<file path="config.mk">
export PLATFORM = asap7
export DESIGN_NAME = ram_1port_scan_init
export DESIGN_NICKNAME = d
export VERILOG_FILES = /design/src/rtl/ram_1port_scan_init_pkg.sv /design/src/rtl/ram_1port_scan_init_checker.sv /design/src/rtl/ram_1port_scan_init.sv
export SDC_FILE = /design/constraint.sdc
export NUM_CORES = 1
export LEC_CHECK = 0
export BUFFER_PORTS_ARGS = -buffer_cell BUFx2_ASAP7_75t_R
export CAP_MARGIN = 10
export CORE_AREA = 1 1 14.1 13
export CORNER = BC
export DETAILED_ROUTE_END_ITERATION = 10
export DIE_AREA = 0 0 15.1 14
export GPL_TIMING_DRIVEN = 0
export PLACE_DENSITY = 0.77
export SETUP_SLACK_MARGIN = 40.0
export SYNTH_ARGS = -nofsm -noshare
export SYNTH_HDL_FRONTEND = slang
export SYNTH_SLANG_ARGS = --single-unit
</file>
<file path="constraint.sdc">
# times in ps, capacitances in fF
create_clock -name clk -period 390 [get_ports clk]
set_input_delay 19.5 -clock clk [delete_from_list [all_inputs] [get_ports clk]]
set_output_delay 19.5 -clock clk [all_outputs]
set_load 3 [all_outputs]
</file>
<file path="src/rtl/ram_1port_scan_init_pkg.sv">
// Shared definitions for the RAM scan/initialise engine: FSM encoding,
// outstanding-read counter width and the counter update helper.
package ram_1port_scan_init_pkg;

  // Engine states; encoding is fixed so the state can be probed by debug logic.
  typedef enum logic [2:0] {
    S_IDLE  = 3'd0,
    S_WRITE = 3'd1,
    S_READ  = 3'd2,
    S_DRAIN = 3'd3,
    S_DONE  = 3'd4
  } state_t;

  // Outstanding-read counter is sized for the largest legal MaxOut (15).
  localparam int OUT_W = 4;

  // Read-slot accounting: a transfer and an ack in the same cycle cancel.
  function automatic logic [OUT_W-1:0] out_update(
    input logic [OUT_W-1:0] cur,
    input logic             inc,
    input logic             dec
  );
    logic [OUT_W-1:0] nxt;
    nxt = cur;
    if (inc && !dec) nxt = cur + 1'b1;
    if (dec && !inc) nxt = cur - 1'b1;
    return nxt;
  endfunction

endpackage

</file>
<file path="src/rtl/ram_1port_scan_init_checker.sv">
// Read-back checker: walks the expected address in ack order, compares each
// ack against the seeded pattern and keeps the error summary.
module ram_1port_scan_init_checker
  import ram_1port_scan_init_pkg::*;
#(
  parameter int Width = 16,
  parameter int Size  = 256,
  parameter int AddrW = 8
) (
  input  logic             clk,
  input  logic             reset,
  input  logic             clr,
  input  logic             pending,
  input  logic [Width-1:0] seed_q,
  input  logic             ack_valid,
  input  logic [Width-1:0] ack_data,
  output logic             ck_wrapped,
  output logic [AddrW:0]   err_count,
  output logic [AddrW-1:0] first_err_addr,
  output logic             proto_err
);

  localparam logic [AddrW:0] TERM = (AddrW+1)'(Size);

  logic [AddrW:0]   ck_addr;
  logic [Width-1:0] expect_data;
  logic             hit;
  logic             miss;

  // An ack only counts when a read is actually waiting for it.
  assign hit         = ack_valid && pending;
  assign expect_data = seed_q ^ Width'(ck_addr[AddrW-1:0]);
  assign miss        = hit && (ack_data != expect_data);
  assign ck_wrapped  = (ck_addr == TERM);

  // Check-address walk, saturating error count, first-failure capture, sticky protocol flag.
  always_ff @(posedge clk or negedge reset) begin
    if (!reset) begin
      ck_addr        <= '0;
      err_count      <= '0;
      first_err_addr <= '0;
      proto_err      <= 1'b0;
    end else if (clr) begin
      ck_addr        <= '0;
      err_count      <= '0;
      first_err_addr <= '0;
      proto_err      <= 1'b0;
    end else begin
      if (hit) ck_addr <= ck_addr + 1'b1;
      if (miss) begin
        if (err_count != TERM) err_count <= err_count + 1'b1;
        if (err_count == '0)   first_err_addr <= ck_addr[AddrW-1:0];
      end
      if (ack_valid && !pending) proto_err <= 1'b1;
    end
  end

endmodule

</file>
<file path="src/rtl/ram_1port_scan_init.sv">
// Built-in self-test / initialiser for a single-port RAM on the valid/retry
// protocol: writes pattern(a) to every word, reads every word back with a
// bounded number of reads in flight, and reports the result.
module ram_1port_scan_init
  import ram_1port_scan_init_pkg::*;
#(
  parameter int Width  = 16,
  parameter int Size   = 256,
  parameter int AddrW  = 8,
  parameter int MaxOut = 4
) (
  input  logic             clk,
  input  logic             reset,
  input  logic             start,
  input  logic [Width-1:0] seed,
  output logic             busy,
  output logic             done,
  output logic             pass,
  output logic [AddrW:0]   err_count,
  output logic [AddrW-1:0] first_err_addr,
  output logic             proto_err,
  output logic             req_valid,
  input  logic             req_retry,
  output logic             req_we,
  output logic [AddrW-1:0] req_addr,
  output logic [Width-1:0] req_data,
  input  logic             ack_valid,
  output logic             ack_retry,
  input  logic [Width-1:0] ack_data
);

  localparam logic [AddrW:0]   LAST    = (AddrW+1)'(Size - 1);
  localparam logic [OUT_W-1:0] MAX_OUT = OUT_W'(MaxOut);

  state_t           state;
  logic [AddrW:0]   wr_addr;
  logic [AddrW:0]   rd_addr;
  logic [AddrW:0]   wr_inc;
  logic [AddrW:0]   rd_nxt;
  logic [OUT_W-1:0] outstanding;
  logic [OUT_W-1:0] out_nxt;
  logic [Width-1:0] seed_q;
  logic             xfer;
  logic             rd_xfer;
  logic             ack_hit;
  logic             go;
  logic             pending;
  logic             ck_wrapped;

  assign xfer      = req_valid && !req_retry;
  assign rd_xfer   = xfer && !req_we;
  assign pending   = (outstanding != '0);
  assign ack_hit   = ack_valid && pending;
  assign go        = start && ((state == S_IDLE) || (state == S_DONE));
  assign out_nxt   = out_update(outstanding, rd_xfer, ack_hit);
  assign wr_inc    = wr_addr + 1'b1;
  assign rd_nxt    = rd_addr + {{AddrW{1'b0}}, rd_xfer};
  assign ack_retry = 1'b0;
  assign pass      = done && (err_count == '0) && !proto_err;

  // Main sequencer: request register, address counters and read-slot accounting.
  // The request fields only change when the register is empty or the current
  // request transfers, so a stalled request is held stable.
  always_ff @(posedge clk or negedge reset) begin
    if (!reset) begin
      state       <= S_IDLE;
      wr_addr     <= '0;
      rd_addr     <= '0;
      outstanding <= '0;
      seed_q      <= '0;
      busy        <= 1'b0;
      done        <= 1'b0;
      req_valid   <= 1'b0;
      req_we      <= 1'b0;
      req_addr    <= '0;
      req_data    <= '0;
    end else begin
      outstanding <= out_nxt;
      case (state)
        S_IDLE, S_DONE: begin
          if (start) begin
            state       <= S_WRITE;
            wr_addr     <= '0;
            rd_addr     <= '0;
            outstanding <= '0;
            seed_q      <= seed;
            busy        <= 1'b1;
            done        <= 1'b0;
            // pattern(0) is the seed itself
            req_valid   <= 1'b1;
            req_we      <= 1'b1;
            req_addr    <= '0;
            req_data    <= seed;
          end
        end
        S_WRITE: begin
          if (xfer) begin
            if (wr_addr == LAST) begin
              // first read goes out straight away; no reads are in flight yet
              state     <= S_READ;
              req_valid <= 1'b1;
              req_we    <= 1'b0;
              req_addr  <= '0;
              req_data  <= '0;
            end else begin
              wr_addr  <= wr_inc;
              req_addr <= wr_inc[AddrW-1:0];
              req_data <= seed_q ^ Width'(wr_inc[AddrW-1:0]);
            end
          end
        end
        S_READ: begin
          if (!(req_valid && req_retry)) begin
            if (rd_xfer && (rd_addr == LAST)) begin
              state     <= S_DRAIN;
              req_valid <= 1'b0;
            end else begin
              // a same-cycle ack is already folded into out_nxt
              rd_addr   <= rd_nxt;
              req_addr  <= rd_nxt[AddrW-1:0];
              req_valid <= (out_nxt < MAX_OUT);
            end
          end
        end
        S_DRAIN: begin
          if (!pending && ck_wrapped) begin
            state <= S_DONE;
            busy  <= 1'b0;
            done  <= 1'b1;
          end
        end
        default: state <= S_IDLE;
      endcase
    end
  end

  ram_1port_scan_init_checker #(
    .Width (Width),
    .Size  (Size),
    .AddrW (AddrW)
  ) u_checker (
    .clk            (clk),
    .reset          (reset),
    .clr            (go),
    .pending        (pending),
    .seed_q         (seed_q),
    .ack_valid      (ack_valid),
    .ack_data       (ack_data),
    .ck_wrapped     (ck_wrapped),
    .err_count      (err_count),
    .first_err_addr (first_err_addr),
    .proto_err      (proto_err)
  );

endmodule
</file>
==> reports/results.ini, run 1 <==
[yosys]
post-synth-top-area-fraction_pct=44.1
async_flop_share_pct=100
syn_inst=567
syn-cell-area_um2=82.5
post_synth_num_cell_types=42
ys_seq_area_share_pct=44.1
synth_top_area_cell=DFFASRHQNx1_ASAP7_75t_R
yosys_warnings=1
ys_top_cells_by_area=DFFASRHQNx1_ASAP7_75t_R 44%, OA21x2_ASAP7_75t_R 4.7%, AO21x1_ASAP7_75t_R 4.7%
ys_ff_latch=96
post_synth.cell_area_avg_um2=0.146
ys.flop_type=DFFASRHQNx1_ASAP7_75t_R

[cts]
cts_resized=0
cts_hold_buffers=30
path_clk_slew_ps=22
number_of_buffers_added_by_the_clock_tree_synthesis_step=9
cts.root.buffer_cell=BUFx4_ASAP7_75t_R
tritoncts=built
cts-root-to-sink-buffers=2
post_cts.repair.setup_buffers=0
clk_latency_ps=50
cts_htree_levels=3
clock_sinks=96

[die]
initial_utilization_pct=53.2
placeableCoreArea_um2=155
rows=44
top_level_ports=85
die_height_um=14
fp.dieArea_um2=211
chipWidth_um=15.1

[timing]
worst_slew_pin_slew_ps=81.9
fin_tns_setup_ps=0
rsz0062_at_grt=no
skew_ps=4.16
post-route-worst-setup-slack_ps=141
report.final.slew_viol_count=0
final-setup-viol-count=0
max_slew_margin_pct=74.4
finalHoldViolations=0
final_min_period_over_clock_period_pct=63.9
timing.fmax_mhz=4010
post_layout_min_period_ps=249

[setup_path]
worst_path_cell_trace=OR2x2 > OR5x1 > BUFx3 > OR2x6 > OAI22x1 > BUFx6f > OA21x2
arrival_time_of_the_worst_setup_path_ps=285
critPathSlowestCell=DFFASRHQNx1_ASAP7_75t_R
worst_setup_path_end_kind=register
criticalPathCategory=reg -> reg
cp.buffers_inverters=2
worst_setup_path_start_kind=register
setup.reg_to_reg.worst_slack_ps=141
timing.critical_path.required_ps=426
worstPathMaxFanout=10
critical-path-max-stage-delay_ps=57
critical-path-top-delay-family=simple AND/OR/NAND/NOR gates

[drt]
detail_route.iter0.violations=192
vias=6116
wire_per_inst_um=1.97
detail-route-antenna-nets=0
avgViaCountPerCell=6.94
finalWirelength_um=1740
remaining_drc_errors=0
detail_route.first_pass.iterations=4

[layout]
flow.area_growth_from_synthesis_pct=21.3
final_nets=826
leading_cell_type_in_the_layout_fill_and_taps_excluded=BUFx2_ASAP7_75t_R
layout-drive-gt1-share_pct=38.2
number_of_filler_cells_placed_in_the_layout=771
most-common-layout-cells=137 x BUFx2_ASAP7_75t_R, 96 x DFFASRHQNx1_ASAP7_75t_R, 96 x TIEHIx1_ASAP7_75t_R
antennaDiodeCount=0

[grt]
grt_start_max_net_pins=26
first_global_vias=5699
grt_use_total_pct=10.2
grt_first_pass_wirelength_um=2790
global_route.overflow_total=0

[power]
leakage_nw=52.1
max-vdd-ir-drop_uv=5110
power.density_cell_area_nw_per_um2=20500

[min_path]
timing.hold.worst.class=in -> reg

[place]
portBuffers=83
gp_routability_congestion=0.583
dp_hpwl_um=1330
dp_worst_setup_slack_ps=148

[run]
drv_cap=0

[run_status]
run_status=complete, no violations

registers in the layout, indices dropped and copies added (netlist names), 4 cells and up:
register	cells
outstanding	4
rd_addr	9
u_checker.err_count	9
req_data	16
req_addr	8
seed_q	16
wr_addr	9
u_checker.ck_addr	9
u_checker.first_err_addr	8
final timing paths:
path | from | end | cells past startpoint
max in group asynchronous | reset | wr_addr[5]$_DFFE_PN0P_ | 7
hold reg to reg | u_checker.first_err_addr[0]$_DFFE_PN0P_ | u_checker.first_err_addr[0]$_DFFE_PN0P_ | 1
setup reg to reg | req_valid$_DFFE_PN0P_ | req_addr[0]$_DFFE_PN0P_ | 7
min in group asynchronous | reset | u_checker.err_count[8]$_DFFE_PN0P_ | 5
setup / recovery | req_valid$_DFFE_PN0P_ | req_addr[0]$_DFFE_PN0P_ | 7
hold / removal | seed[2] | seed_q[2]$_DFFE_PN0P_ | 4
metrics by stage:
step                      hold slack (ps)  utilization (%)  total power, mW  cells  area [um2]
final                                4.93             64.5             2.05    881         100
after global routing                 2.66             64.5             2.12    881         100
after CTS                            3.58             64.5             2.05    881         100
after detailed placement             34.5             62.0             1.82    836        96.3
after global placement               35.6             61.4             1.81    833        95.3
after floorplan                      2.60                -             1.62    662        86.7
worst reg2reg max path, stage delays in order (launching register included):
cell,delay [ps]
DFFASRHQNx1_ASAP7_75t_R,57
OR2x2_ASAP7_75t_R,27
OR5x1_ASAP7_75t_R,33
BUFx3_ASAP7_75t_R,19
OR2x6_ASAP7_75t_R,24
OAI22x1_ASAP7_75t_R,30
BUFx6f_ASAP7_75t_R,27
OA21x2_ASAP7_75t_R,19
cells in the mapped netlist (5+ instances only):
cell type and instances:
AO32x1_ASAP7_75t_R 6, XOR2x2_ASAP7_75t_R 22, BUFx6f_ASAP7_75t_R 7, XNOR2x2_ASAP7_75t_R 23, OR2x2_ASAP7_75t_R 11, OR4x1_ASAP7_75t_R 10
OA21x2_ASAP7_75t_R 38, NAND2x1_ASAP7_75t_R 27, INVx1_ASAP7_75t_R 77, OR3x1_ASAP7_75t_R 20, DFFASRHQNx1_ASAP7_75t_R 96, NOR2x1_ASAP7_75t_R 18
AND2x2_ASAP7_75t_R 29, AO21x1_ASAP7_75t_R 44, OAI21x1_ASAP7_75t_R 18, BUFx2_ASAP7_75t_R 23, AND3x1_ASAP7_75t_R 21, OAI22x1_ASAP7_75t_R 10
OA211x2_ASAP7_75t_R 5, AND4x1_ASAP7_75t_R 11, AO221x1_ASAP7_75t_R 16, OR5x1_ASAP7_75t_R 5
metal layers:
| layer | share of wire [%] | global-route usage, % | routed length [um] | vias to the layer above |
|---|---|---|---|---|
| M7 | 0 | 0 | 0 | - |
| M6 | 0 | 0 | 0 | 0 |
| M5 | 2.2 | 2.06 | 39 | 0 |
| M4 | 12 | 3.21 | 213 | 51 |
| M3 | 50 | 20.9 | 864 | 452 |
| M2 | 36 | 23.8 | 619 | 3351 |
| M1 | - | - | - | 2262 |
final cells by class:
class	count	area, um2	share of cell area (%)
buffer	36	3.43	3.42
clock buffer	12	1.40	1.40
clock inverter	3	0.292	0.291
inverter	77	3.37	3.36
multi-input combinational	356	39.3	39.2
sequential	96	36.4	36.3
tap	88	2.57	2.56
tie	97	4.24	4.24
timing repair buffer	116	9.20	9.19
power by group:
part / internal, mW / switching [mW]
clock: 0.0931 / 0.128
combinational: 0.611 / 0.572
sequential: 0.527 / 0.119
total: 1.23 / 0.819
cell families after synthesis:
| kind of cell | after synthesis | share of synthesized area, % |
|---|---|---|
| compound gates | 147 | 19.8 |
| xor+xnor | 47 | 9.17 |
| buf+inv | 113 | 8.23 |
| other cells | 2 | 0.106 |
| flops | 96 | 44.1 |
| simple gates | 162 | 18.6 |
No activity file was read; power rests on OpenSTA's default activity.
==> run 2, diff against run 1 <==
- clock period: 390 -> 250 ps (I/O delays scaled with it)
==> run 2 against run 1 <==
  * Combinational power rose by 83%
  * Via count is 7.8% higher
  * Power rose by 69%
  * Final area grew 7.5%
  * Clock-buffer cell count is the same
  * Non-clock buffer count is 76 higher
==> reports/results.ini, run 2 (synthesis gave the netlist of run 1 again) <==
[power]
leakage_nw=60.5  ; +16%
combinationalPowerShare_pct=62.4  ; +4.7 points
clkPwrFrac_pct=9.4  ; -1.4 points
power.density_cell_area_nw_per_um2=32200  ; +57%
p_sw_mw=1.36  ; +66%
max-vdd-ir-drop_uv=8300  ; +62%
p_int_mw=2.11  ; +71%
sw_frac_of_total_pct=39.2  ; -0.78 points
pwr-share-seq_pct=28.2  ; -3.3 points

[place]
dp_hpwl_um=1320  ; -0.76%
dp_worst_setup_slack_ps=9.60  ; -138 ps
gp_routability_congestion=0.597  ; +2.3%
portBuffers=83  ; unchanged
place_area_um2=96.2  ; about the same

[layout]
regArea_um2=36.4  ; unchanged
antennaDiodeCount=0  ; unchanged
top_regs=req_data: 16 flops, seed_q: 16 flops
number_of_filler_cells_placed_in_the_layout=759  ; -1.6%
multi_input_combinational_cell_area_um2=39.9  ; +1.6%
layout.core_utilization_pct=69.4  ; +4.9 points
flow.area_growth_from_synthesis_pct=30.5
leading_cell_type_in_the_layout_fill_and_taps_excluded=BUFx2_ASAP7_75t_R
layout-drive-gt1-share_pct=44.9  ; +6.7 points
layout.cell_area.non_filler_um2=108  ; +7.5%
final_nets=902  ; +9.2%
most-common-layout-cells=150 x BUFx2_ASAP7_75t_R, 96 x DFFASRHQNx1_ASAP7_75t_R, 96 x TIEHIx1_ASAP7_75t_R

[setup_path]
top_cell_by_count_worst_path=BUFx6f_ASAP7_75t_R
arrival_time_of_the_worst_setup_path_ps=260  ; -25 ps
worst_setup_path_end_kind=register
worst_path_cell_trace=XOR2x2 > XNOR2x2 > AND5x2 > AND3x4 > BUFx6f > OR3x1 > BUFx6f > OAI22x1
critical-path-max-stage-delay_ps=47  ; -10 ps
worstPathMaxFanout=6  ; -4
criticalPathCategory=reg -> reg
critical-path-top-delay-family=simple AND/OR/NAND/NOR gates
timing.critical_path.required_ps=286  ; -140 ps
worst_setup_path_start_kind=register
cp.buffers_inverters=2  ; unchanged
critPathSlowestCell=DFFASRHQNx1_ASAP7_75t_R

[cts]
tritoncts=built
path_clk_slew_ps=22  ; about the same
cts.root.buffer_cell=BUFx4_ASAP7_75t_R
cts-root-to-sink-buffers=2  ; unchanged
clock_sinks=96  ; unchanged
clk_latency_ps=50  ; about the same
number_of_buffers_added_by_the_clock_tree_synthesis_step=9  ; unchanged
cts_htree_levels=3  ; unchanged

[die]
chipWidth_um=15.1  ; unchanged
placeableCoreArea_um2=155  ; unchanged
fp.dieArea_um2=211  ; unchanged
rows=44  ; unchanged
initial_utilization_pct=53.2  ; unchanged
die_height_um=14  ; unchanged
top_level_ports=85  ; unchanged

[grt]
grt_first_pass_wirelength_um=2970  ; +6.6%
grt.m4_usage_pct=2.17  ; -1.0 points
first_global_vias=5986  ; +5.0%
grt_use_total_pct=10.9  ; +0.70 points
global_route.overflow_total=0  ; unchanged
grt_start_max_net_pins=38  ; +46%
gr-usage-m2_pct=25.5  ; +1.7 points
groute.layer.m3.usage_pct=22.8  ; +1.9 points
most_congested_layer_reported_by_global_routing=M2

[timing]
post-route-worst-setup-slack_ps=25.5  ; -115 ps
post_layout_min_period_ps=225  ; -24.7 ps
fin_tns_setup_ps=0  ; unchanged
max_slew_margin_pct=74.3  ; -0.086 points
rsz0062_at_grt=yes
skew_ps=5.05  ; +0.889 ps
worst_slew_pin_slew_ps=82.1  ; +0.275 ps
timing.hold.ws_ps=2.13  ; -2.80 ps
finalHoldViolations=0  ; unchanged
report.final.slew_viol_count=0  ; unchanged
final-setup-viol-count=0  ; unchanged
final_min_period_over_clock_period_pct=89.8  ; +26 points
timing.fmax_mhz=4450  ; +11%

[drt]
wire_per_inst_um=2.00  ; +1.4%
finalWirelength_um=1910  ; +10%
vias=6594  ; +7.8%
remaining_drc_errors=0  ; unchanged
avgViaCountPerCell=6.88  ; -0.85%
wire_length_on_m4_um=240  ; +13%
detail-route-antenna-nets=0  ; unchanged
routed-wl-m3_um=964  ; +12%
detail_route.iter0.violations=185  ; -3.6%
detail_route.first_pass.iterations=4  ; unchanged
route.layer.m2.wl_um=653  ; +5.5%

[run]
drv_cap=0  ; unchanged

[min_path]
timing.hold.worst.class=in -> reg

[run_status]
run_status=complete, no violations

==> run 2: cell count changes in the layout (fill, tap and decap cells not counted), sizes merged <==
cell  change
INV       +1
BUF      +76
==> run 2: final cells by class <==
type	instances	share of cell area, %
multi-input cells	356	37.1
flip-flops and latches	96	33.8
repair buffers	192	14.7
tie cells	97	3.94
plain buffers	36	3.56
inverters	77	3.14
well taps	88	2.38
clock buffers	12	1.15
clock inverters	4	0.311
==> run 2: timing repair <==
action | CTS | global route
gates resized for setup | 15 | 24
setup endpoints to repair | 63 | 61
hold buffers | 46 | 6
hold endpoints to repair | 59 | 6
pin swaps | 19 | 32
gates cloned | 3 | 2
setup buffers | 40 | 10
==> run 2: final timing paths <==
kind | from | end | slack, ps | depth (start not counted)
setup / recovery | seed_q[7]$_DFFE_PN0P_ | u_checker.first_err_addr[6]$_DFFE_PN0P_ | 25 | 8
hold / removal | seed[9] | req_data[9]$_DFFE_PN0P_ | 2 | 4
setup reg to reg | seed_q[7]$_DFFE_PN0P_ | u_checker.first_err_addr[6]$_DFFE_PN0P_ | 25 | 8
hold reg to reg | u_checker.first_err_addr[4]$_DFFE_PN0P_ | u_checker.first_err_addr[4]$_DFFE_PN0P_ | 38 | 1
max in group asynchronous | reset | seed_q[5]$_DFFE_PN0P_ | 200 | 5
min in group asynchronous | reset | u_checker.err_count[4]$_DFFE_PN0P_ | 8 | 5
==> run 2: tightest hold or removal path, delay by kind of cell <==
kind                   cells  cell delay, ps
buffers and inverters      2              24
AO/OA/AOI/OAI              2              30
==> run 2: power groups by stage <==
| stage | Sequential, mW | Combinational [mW] | Clock, mW |
|---|---|---|---|
| floorplan | 0.997 | 1.54 | 0 |
| global placement | 1.02 | 1.81 | 0 |
| detailed placement | 1.03 | 1.83 | 0 |
| CTS | 0.977 | 2.06 | 0.327 |
| global route | 0.990 | 2.24 | 0.344 |
| finish | 0.979 | 2.16 | 0.325 |
==> run 2: through the flow <==
stage,power [mW],instances
floorplan,2.54,662
global placement,2.83,833
detailed placement,2.86,835
CTS,3.36,940
global route,3.58,958
finish,3.47,958
==> run 2: layer usage <==
layer	part of all wire, %	vias to the layer above
M1	-	2414
M2	34	3577
M3	50	529
M4	13	74
M5	3.0	0
M6	0	0
M7	0	-
==> run 3, diff against run 2 <==
- CORE_AREA: 1 1 14.1 13 -> 1 1 14.5 13.4
- DIE_AREA: 0 0 15.1 14 -> 0 0 15.5 14.4
- SYNTH_HIERARCHICAL: not set -> 1
- SYNTH_MINIMUM_KEEP_SIZE: not set -> 0
==> run 3 against run 2 <==
  * The run now ends with setup timing unresolved
  * Hold slack about the same
  * Synthesized cell count is 9.0% higher
  * Setup slack got worse by 27 ps
  * Final area up 5.0%
  * Via count increased by 9.6%
  * Sequential share of layout area shrank 1.6 points
  * Cell count is 4.0% higher
  * Critical endpoint is now u_checker/first_err_addr[3]$_DFFE_PN0P_
  * Largest cell class unchanged
==> reports/results.ini, run 3 <==
[layout]
top_regs=req_data: 16 flops, seed_q: 16 flops
leading_cell_type_in_the_layout_fill_and_taps_excluded=BUFx2_ASAP7_75t_R
layout.core_utilization_pct=69.2  ; -0.17 points
final_nets=940  ; +4.2%
multi_input_combinational_cell_area_um2=45.4  ; +14%
layout-drive-gt1-share_pct=43.3  ; -1.7 points
flow.area_growth_from_synthesis_pct=27.6
number_of_filler_cells_placed_in_the_layout=759  ; unchanged
antennaDiodeCount=0  ; unchanged
most-common-layout-cells=133 x BUFx2_ASAP7_75t_R, 96 x DFFASRHQNx1_ASAP7_75t_R, 96 x TIEHIx1_ASAP7_75t_R
regArea_um2=36.4  ; unchanged

[drt]
wire_per_inst_um=2.07  ; +3.4%
detail-route-antenna-nets=0  ; unchanged
top_layer=M5
vias=7230  ; +9.6%
remaining_drc_errors=0  ; unchanged
route.layer.m2.wl_um=707  ; +8.3%
routed-wl-m3_um=1040  ; +7.6%
avgViaCountPerCell=7.26  ; +5.5%
wire_length_on_m4_um=263  ; +9.6%
detail_route.first_pass.iterations=4  ; unchanged
finalWirelength_um=2060  ; +7.5%
detail_route.iter0.violations=182  ; -1.6%

[run]
drv_cap=0  ; unchanged

[power]
leakage_nw=63.0  ; +4.1%
fin_total_pwr_mw=3.29  ; -5.2%
power.density_cell_area_nw_per_um2=29100  ; -9.7%
max-vdd-ir-drop_uv=7080  ; -15%

[timing]
rsz0062_at_grt=yes
worst_slew_pin_slew_ps=85.7  ; +3.57 ps
timing.hold.ws_ps=2.13  ; +0.00347 ps
final-setup-viol-count=4  ; +4
timing.fmax_mhz=3980  ; -11%
post_layout_min_period_ps=251  ; +26.9 ps
post-route-worst-setup-slack_ps=-1.38  ; -26.9 ps
skew_ps=3.75  ; -1.30 ps
max_slew_margin_pct=73.2  ; -1.1 points
final_min_period_over_clock_period_pct=101  ; +11 points
finalHoldViolations=0  ; unchanged
report.final.slew_viol_count=0  ; unchanged

[cts]
clk_latency_ps=49  ; about the same
cts_htree_levels=3  ; unchanged
cts-root-to-sink-buffers=2  ; unchanged
cts.root.buffer_cell=BUFx4_ASAP7_75t_R
tritoncts=built
number_of_buffers_added_by_the_clock_tree_synthesis_step=9  ; unchanged
path_clk_slew_ps=21  ; about the same
clock_sinks=96  ; unchanged

[yosys]
post_synth.cell_area_avg_um2=0.143  ; -1.5%
synth_top_area_cell=DFFASRHQNx1_ASAP7_75t_R
syn-cell-area_um2=88.6  ; +7.4%
async_flop_share_pct=100  ; unchanged
ys_top_cells_by_area=DFFASRHQNx1_ASAP7_75t_R 41%, INVx1_ASAP7_75t_R 4.5%, XNOR2x2_ASAP7_75t_R 4.2%
post_synth_num_cell_types=49  ; +17%
syn_inst=618  ; +9.0%
post-synth-top-area-fraction_pct=41.1  ; -3.0 points
synth.top_cells.by_count=96 x DFFASRHQNx1_ASAP7_75t_R, 91 x INVx1_ASAP7_75t_R, 39 x AO21x1_ASAP7_75t_R, 34 x AND2x2_ASAP7_75t_R, 28 x OA21x2_ASAP7_75t_R
ys.flop_type=DFFASRHQNx1_ASAP7_75t_R
yosys_warnings=33  ; +32
synthMostInstantiatedCell=DFFASRHQNx1_ASAP7_75t_R
ys_ff_latch=96  ; unchanged
ys_seq_area_share_pct=41.1  ; -3.0 points

[die]
die_height_um=14.4  ; +2.9%
placeableCoreArea_um2=163  ; +5.2%
fp.dieArea_um2=223  ; +5.6%
top_level_ports=85  ; unchanged
initial_utilization_pct=54.2  ; +1.1 points
rows=45  ; +2.3%
chipWidth_um=15.5  ; +2.6%

[setup_path]
timing.critical_path.required_ps=286  ; about the same
worst_setup_path_end_kind=register
arrival_time_of_the_worst_setup_path_ps=287  ; +27 ps
criticalPathCategory=reg -> reg
worstPathMaxFanout=7  ; +1
worst_setup_path_start_kind=register

[place]
gp_routability_congestion=0.583  ; -2.3%
portBuffers=83  ; unchanged
dp_hpwl_um=1450  ; +9.8%

[grt]
grt_start_max_net_pins=38  ; unchanged
global_route.overflow_total=0  ; unchanged
grt_first_pass_wirelength_um=3270  ; +10%
first_global_vias=6549  ; +9.4%
grt_use_total_pct=11.2  ; +0.23 points

[run_status]
violations=setup timing
run_status=finished with violations

[min_path]
timing.hold.worst.class=in -> reg

run 3: per-stage QoR:
stage	cell area [um2]	std cells	setup TNS, ps	setup WS [ps]
2_1_floorplan	93.0	712	-2.74	-2.74
3_3_place_gp	102	885	-211	-25.2
3_5_place_dp	102	887	-245	-26.7
4_1_cts	112	988	0	2.73
5_1_grt	113	996	-17.7	-4.06
6_report	113	996	-5.07	-1.38
run 3: repair_timing:
item | 4_1_cts | 5_1_grt
hold buffers | 37 | 2
cloned | 2 | 0
pin swaps | 15 | 20
setup buffers | 48 | 6
gates resized for setup | 14 | 18
endpoints found under the setup margin | 43 | 53
endpoints found under the hold margin | 67 | 2
run 3: path summary, 6_finish.rpt:
check | from | end | slack, ps | cells after the start
min in group asynchronous | reset | req_addr[4]$_DFFE_PN0P_ | 9 | 4
setup / recovery | seed_q[6]$_DFFE_PN0P_ | u_checker/first_err_addr[3]$_DFFE_PN0P_ | -1 | 9
hold / removal | seed[0] | req_data[0]$_DFFE_PN0P_ | 2 | 4
setup reg to reg | seed_q[6]$_DFFE_PN0P_ | u_checker/first_err_addr[3]$_DFFE_PN0P_ | -1 | 9
max in group asynchronous | reset | req_data[3]$_DFFE_PN0P_ | 183 | 5
hold reg to reg | req_addr[3]$_DFFE_PN0P_ | req_addr[3]$_DFFE_PN0P_ | 39 | 1
run 3: where the power goes:
part | switching [mW] | internal (mW) | total [mW]
logic | 1.00 | 1.01 | 2.02
registers | 0.127 | 0.800 | 0.927
clock network | 0.191 | 0.154 | 0.345
total | 1.32 | 1.96 | 3.29
run 3: final cells by class:
type	instances	share of cell area, %
Clock buffer	12	1.33
Sequential cell	96	32.2
Clock inverter	2	0.142
Tap cell	90	2.32
Timing Repair Buffer	179	13.0
Tie cell	97	3.75
Inverter	95	3.87
Buffer	31	3.25
Multi-Input combinational cell	394	40.1
run 3: kinds of logic after synthesis:
kind of cell	after synthesis	synth area share [%]
and+or+nand+nor	182	19.1
other	3	0.148
buffers and inverters	126	8.16
xor gates and xnor gates	43	7.85
DFF	96	41.1
AOI/OAI and AO/OA	168	23.6
run 3: worst max-delay path, cell delays in order (launching register included):
cell,delay (ps)
DFFASRHQNx1_ASAP7_75t_R,45
INVx1_ASAP7_75t_R,13
XOR2x2_ASAP7_75t_R,26
XNOR2x2_ASAP7_75t_R,24
OR4x1_ASAP7_75t_R,25
OR4x1_ASAP7_75t_R,34
BUFx6f_ASAP7_75t_R,20
BUFx6f_ASAP7_75t_R,14
OA211x2_ASAP7_75t_R,27
AOI21x1_ASAP7_75t_R,9
run 3: routing by layer:
| metal | track usage (%) | vias to the layer above |
|---|---|---|
| M5 | 2.72 | 0 |
| M1 | - | 2598 |
| M3 | 23.1 | 614 |
| M4 | 2.15 | 58 |
| M6 | 0 | 0 |
| M2 | 26.5 | 3960 |
| M7 | 0 | - |
